## src/rtl/regfile_decode_stage.sv

```systemverilog
// Decode-side register file with write-to-read bypass
// and the D/E pipeline register that feeds execute.
module regfile_decode_stage #(
    parameter int word_width = 32,
    parameter int num_regs   = 32
) (
    input  logic                  clk,
    input  logic                  reset,
    input  logic [31:0]           InstrD,
    input  logic                  RegWriteW,
    input  logic [4:0]            RdW,
    input  logic [word_width-1:0] ResultW,
    input  logic                  StallE,
    input  logic                  FlushE,
    output logic [word_width-1:0] RD1E,
    output logic [word_width-1:0] RD2E,
    output logic [4:0]            Rs1E,
    output logic [4:0]            Rs2E,
    output logic [4:0]            RdE,
    output logic                  ValidE
);

    logic [word_width-1:0] regs [num_regs];

    logic [4:0]            rs1;
    logic [4:0]            rs2;
    logic [4:0]            rd;
    logic [word_width-1:0] rd1;
    logic [word_width-1:0] rd2;
    logic                  unused_instr;

    assign rs1 = InstrD[19:15];
    assign rs2 = InstrD[24:20];
    assign rd  = InstrD[11:7];

    // Opcode/funct bits are decoded elsewhere.
    assign unused_instr = ^{InstrD[31:25], InstrD[14:12], InstrD[6:0]};

    // Single write port; x0 writes are dropped so entry 0 stays zero.
    always_ff @(posedge clk or posedge reset) begin
        if (reset) begin
            for (int i = 0; i < num_regs; i++) begin
                regs[i] <= '0;
            end
        end else if (RegWriteW && (RdW != 5'd0)) begin
            regs[RdW] <= ResultW;
        end
    end

    // Operand reads: x0 is zero, a same-cycle writeback wins over the array.
    always_comb begin
        rd1 = '0;
        rd2 = '0;
        if (rs1 == 5'd0) begin
            rd1 = '0;
        end else if (RegWriteW && (RdW == rs1)) begin
            rd1 = ResultW;
        end else begin
            rd1 = regs[rs1];
        end
        if (rs2 == 5'd0) begin
            rd2 = '0;
        end else if (RegWriteW && (RdW == rs2)) begin
            rd2 = ResultW;
        end else begin
            rd2 = regs[rs2];
        end
    end

    // D/E register: flush beats stall, stall holds, otherwise advance.
    always_ff @(posedge clk or posedge reset) begin
        if (reset) begin
            RD1E   <= '0;
            RD2E   <= '0;
            Rs1E   <= '0;
            Rs2E   <= '0;
            RdE    <= '0;
            ValidE <= 1'b0;
        end else if (FlushE) begin
            RD1E   <= '0;
            RD2E   <= '0;
            Rs1E   <= '0;
            Rs2E   <= '0;
            RdE    <= '0;
            ValidE <= 1'b0;
        end else if (!StallE) begin
            RD1E   <= rd1;
            RD2E   <= rd2;
            Rs1E   <= rs1;
            Rs2E   <= rs2;
            RdE    <= rd;
            ValidE <= 1'b1;
        end
    end

endmodule

```

## config.mk

```make
export PLATFORM = asap7
export DESIGN_NAME = regfile_decode_stage
export DESIGN_NICKNAME = d
export VERILOG_FILES = /design/src/rtl/regfile_decode_stage.sv
export SDC_FILE = /design/constraint.sdc
export NUM_CORES = 2
export LEC_CHECK = 0
export BUFFER_PORTS_ARGS = -buffer_cell BUFx4_ASAP7_75t_R
export CAP_MARGIN = 20
export CORE_ASPECT_RATIO = 0.7
export CORE_UTILIZATION = 50
export CORNER = BC
export CTS_CLUSTER_DIAMETER = 40
export DETAILED_ROUTE_END_ITERATION = 8
export GPL_TIMING_DRIVEN = 0
export PLACE_DENSITY = 0.7
export SLEW_MARGIN = 15
export SYNTH_ARGS = -nofsm -noshare
export SYNTH_HDL_FRONTEND = slang
export SYNTH_SLANG_ARGS = --single-unit
```

## constraint.sdc

```tcl
# times in ps, capacitances in fF
create_clock -name clk -period 2340 [get_ports clk]
set_input_delay 468 -clock clk [delete_from_list [all_inputs] [get_ports clk]]
set_output_delay 468 -clock clk [all_outputs]
set_load 1 [all_outputs]
```

# Yosys cells after proc, flatten, opt, wreduce, memory -nomap -nowiden
# Cells that the tools add are included.
[classes]
eq_ne = 3
n_reduce_logical = 7
magnitude_cmp = 4
n_mux = 25
n_bitwise = 3
[ops]
columns = ["cell", "n"]
rows = [
  ["$bwmux W1024", 1],
  ["$mux W32", 13],
  ["$bmux W32 S5", 2],
  ["$demux W32 S5", 1],
  ["$mux W5", 6],
  ["$ge A6 B6 Y1 const B", 3],
  ["$not A5 Y6", 3],
  ["$eq A5 B5 Y1", 2],
  ["$logic_not A5 Y1", 2],
  ["$lt A6 B1 Y1 const B", 1],
  ["$reduce_bool A5 Y1", 1],
  ["$logic_and A1 B1 Y1", 4],
  ["$mux W1", 2],
  ["$ne A2 B1 Y1 const B", 1],
]
[totals]
input_bits = 74
output_inout_bits = 80
register_bits = 1104

# Longest topological paths before layout
[logic_depth]
ltp_word = 8
ltp_mapped = 10
depth_no_buf = 6

# Worst setup path after synthesis
# OpenSTA, ideal clock, no wires.
[synth_timing]
path_type = "input to register"
from = "input RegWriteW"
to = "register regs[945] in the netlist's numbering"
arrival_time_ps = 639.0
path_slack_ps = 1686.3
required_time_ps = 2325.3
stages = 9
path_buffers = 4
setup_ps = 14.7
path_cell_list = "BUFx2 > AND3x1 > BUFx2 > INVx1 > OR4x1 > BUFx2 > BUFx2 > NAND2x1 > OA21x2"
[synth_via]
elab_chain_cells = 1
[synth_lines]
columns = ["item", "line_no", "source"]
rows = [
  ["from (decl)", "10", "input logic RegWriteW,"],
  ["$logic_and A1 B1 Y1", "45", "end else if (RegWriteW && (RdW != 5'd0)) begin"],
  ["to (signal, indexed assignment)", "46", "regs[RdW] <= ResultW;"],
  ["to (decl)", "23", "logic [word_width-1:0] regs [num_regs];"],
]
# Every way passes these cells.
# A chain may end at the register's enable or synchronous reset.

==> flow_summary.ini <==
[worst_hold_path]
hold_end = regs[668]$_DFFE_PP0P_
holdCritPathClass = reg -> reg
hold_path_depth = 1
min_from = regs[668]$_DFFE_PP0P_

[routing]
vias = 99700
wl_mm = 52.3
route.detailed.vias_per_inst = 10.8
wire_per_inst_um = 5.69
drt_iter0_drc = 4826
drtPass1Iterations = 6
ant_nets = 0
drc = 0

[floorplanning]
core_area_um2 = 1960
initial_utilization_pct = 50.3
io_pins = 154
rows = 137
die_h_um = 39.2
fp.dieW_um = 55.1
die_area_um2 = 2160

[yosys]
synth.avg_cell_area_um2 = 0.132
netlist_area_um2 = 986
ys_warn_count = 1
synth.distinct_cells = 36
ys_ff_latch = 1072
yosysSeqAreaShare_pct = 41.2
syn_inst = 7484

[critical_path]
rr_endpoint = RD2E[10]$_DFFE_PP0P_
crit_required_ps = 2435
cp_max_fo = 88
start_kind = primary input
end_kind = asynchronous set/reset pin
reg2reg_from = regs[522]$_DFFE_PP0P_
worstPathArrival_ps = 822
crit_type = in -> async
rrSetupSlack_ps = 2104
rr_worst_depth = 6

[finish]
final_cell_mix = NAND2x1 (1212), OA21x2 (1089), DFFASRHQNx1 (1072), TIEHIx1 (1072), OA211x2 (847)
n_antenna_cell = 0
fillers = 10500
area_growth_pct = 10.6
drive_gt1_share_pct = 36.6
layout_commonest_cell = NAND2x1
finalNetCount = 8825

[timing]
max_clock_freq_ghz = 1.38
worstMarginPinSlew_ps = 299
post-route-min-period_ps = 727
fin_crit_sh_pct = 31.1
hold_viol = 0
slew_headroom_pct = 6.57
hold-worst-slack_ps = 45.3
final-max-slew-violation-count = 0
skew_ps = 13.2
setup_tns_ps = 0
rsz0062_at_grt = false
setup_viol = 0

[global_route]
grt_pass1_wl_mm = 65.2
grtUsageTotal_pct = 27.6
grt_util_m4_pct = 28.2
grt_pass1_vias = 74700
grt_overflow = 0
m2_usage_pct = 53.5
grt_max_degree = 90
grtUsagem3_pct = 42.1
grt-busiest-layer = M2

[run_status]
status = finished, final reports clean

[clocking]
cts_tree = built
hold_buffers = 0
clkTransAtPathRegs_ps = 16
postCtsSetupBuffers = 0
numCtsBuffers = 53
htreeDepth = 2
clk_latency_ps = 86
cts_sinks = 1072
clockBufferDepth = 3
cts_resized = 0
root_buffer = BUFx16f

[place]
post-dp-hpwl_mm = 39.5
place_congestion = 0.828
portBuffers = 127

[power_and_ir_drop]
powerDensity_nw_per_um2 = 2190
vdd_ir_drop_max_mv = 1.36
power.leakage_nw = 561

[flow_run]
max_cap_viol_count = 0
synth_stat cells, drive strengths merged:
cell type,number,area share (%)
AND2,106,0.94
AND3,102,0.90
AND4,17,0.18
AO21,813,7.2
AO221,79,1.2
AO222,3,0.053
AO32,46,0.54
AOI21,43,0.51
AOI211,48,0.85
AOI22,3,0.044
BUF,797,6.1
DFFASRHQN,1072,41
INV,708,3.2
NAND2,1212,11
NAND3,1,0.016
NOR2,130,1.2
OA21,1089,11
OA211,847,10
OA22,15,0.22
OA222,1,0.018
OA31,3,0.067
OA33,55,0.81
OAI21,6,0.071
OR2,55,0.49
OR3,160,1.4
OR4,50,0.52
OR5,15,0.18
TIEHI,1,0.0044
XNOR2,7,0.11
layer usage:
metal / vias to the layer above / wire length, µm
M7: - / 150
M4: 3774 / 14700
M6: 91 / 2420
M1: 27300 / -
M3: 16300 / 18800
M2: 51000 / 12300
M5: 1274 / 4030
critical path: stages:
cell	delay, ps
BUFx4	18
INVx6	16
BUFx16f	29
BUFx16f	25
BUFx16f	34
BUFx16f	47
cell type report:
type,count,area [µm²],share of cell area [%]
multi-input combinational,4906,488,44.8
clock buffer,69,25.4,2.33
tap,413,12.0,1.10
sequential,1072,406,37.3
buffer,797,60.2,5.52
inverter,708,31.1,2.86
clock inverter,27,2.95,0.270
timing repair buffer,141,17.5,1.60
tie,1072,46.9,4.30
logic make-up after synthesis:
family	Yosys count	synth area share, %
and+or+nand+nor	1848	16.5
AOI/OAI and AO/OA	3051	32.9
xor gates and xnor gates	7	0.114
other	1	0.00444
buffers and inverters	1505	9.26
DFF	1072	41.2
worst max-delay path by stage:
stage	end	startpoint	slack, ps
final	regs[31]$_DFFE_PP0P_	reset	1613
after global routing	regs[802]$_DFFE_PP0P_	RdW[0]	1664
after floorplan	RD1E[0]$_DFFE_PP0P_	reset	832
after global placement	regs[36]$_DFFE_PP0P_	reset	333
after detailed placement	RD2E[5]$_DFFE_PP0P_	InstrD[21]	1599
after CTS	RD2E[5]$_DFFE_PP0P_	InstrD[21]	1686
through the flow:
step	cells	worst slack, ps	cell area [µm²]	util (%)	power [mW]
finish	9205	1613	1090	55.6	2.39
global route	9205	1664	1090	55.6	2.39
CTS	9205	1686	1090	55.6	2.33
detailed placement	9109	1599	1060	54.2	1.75
global placement	9095	333	1060	53.9	1.79
floorplan	8555	832	1030	-	1.61
power breakdown:
group / internal (mW) / total [mW] / switching [mW]
combinational: 0.419 / 0.846 / 0.427
clock: 0.333 / 0.604 / 0.271
sequential: 0.810 / 0.937 / 0.127
total: 1.56 / 2.39 / 0.825
sequential cells by signal, indices dropped and copies added (netlist names):
name,cells
RdE,5
ValidE,1
Rs1E,5
RD1E,32
Rs2E,5
regs,992
RD2E,32
No activity file was read; power rests on OpenSTA's default activity.
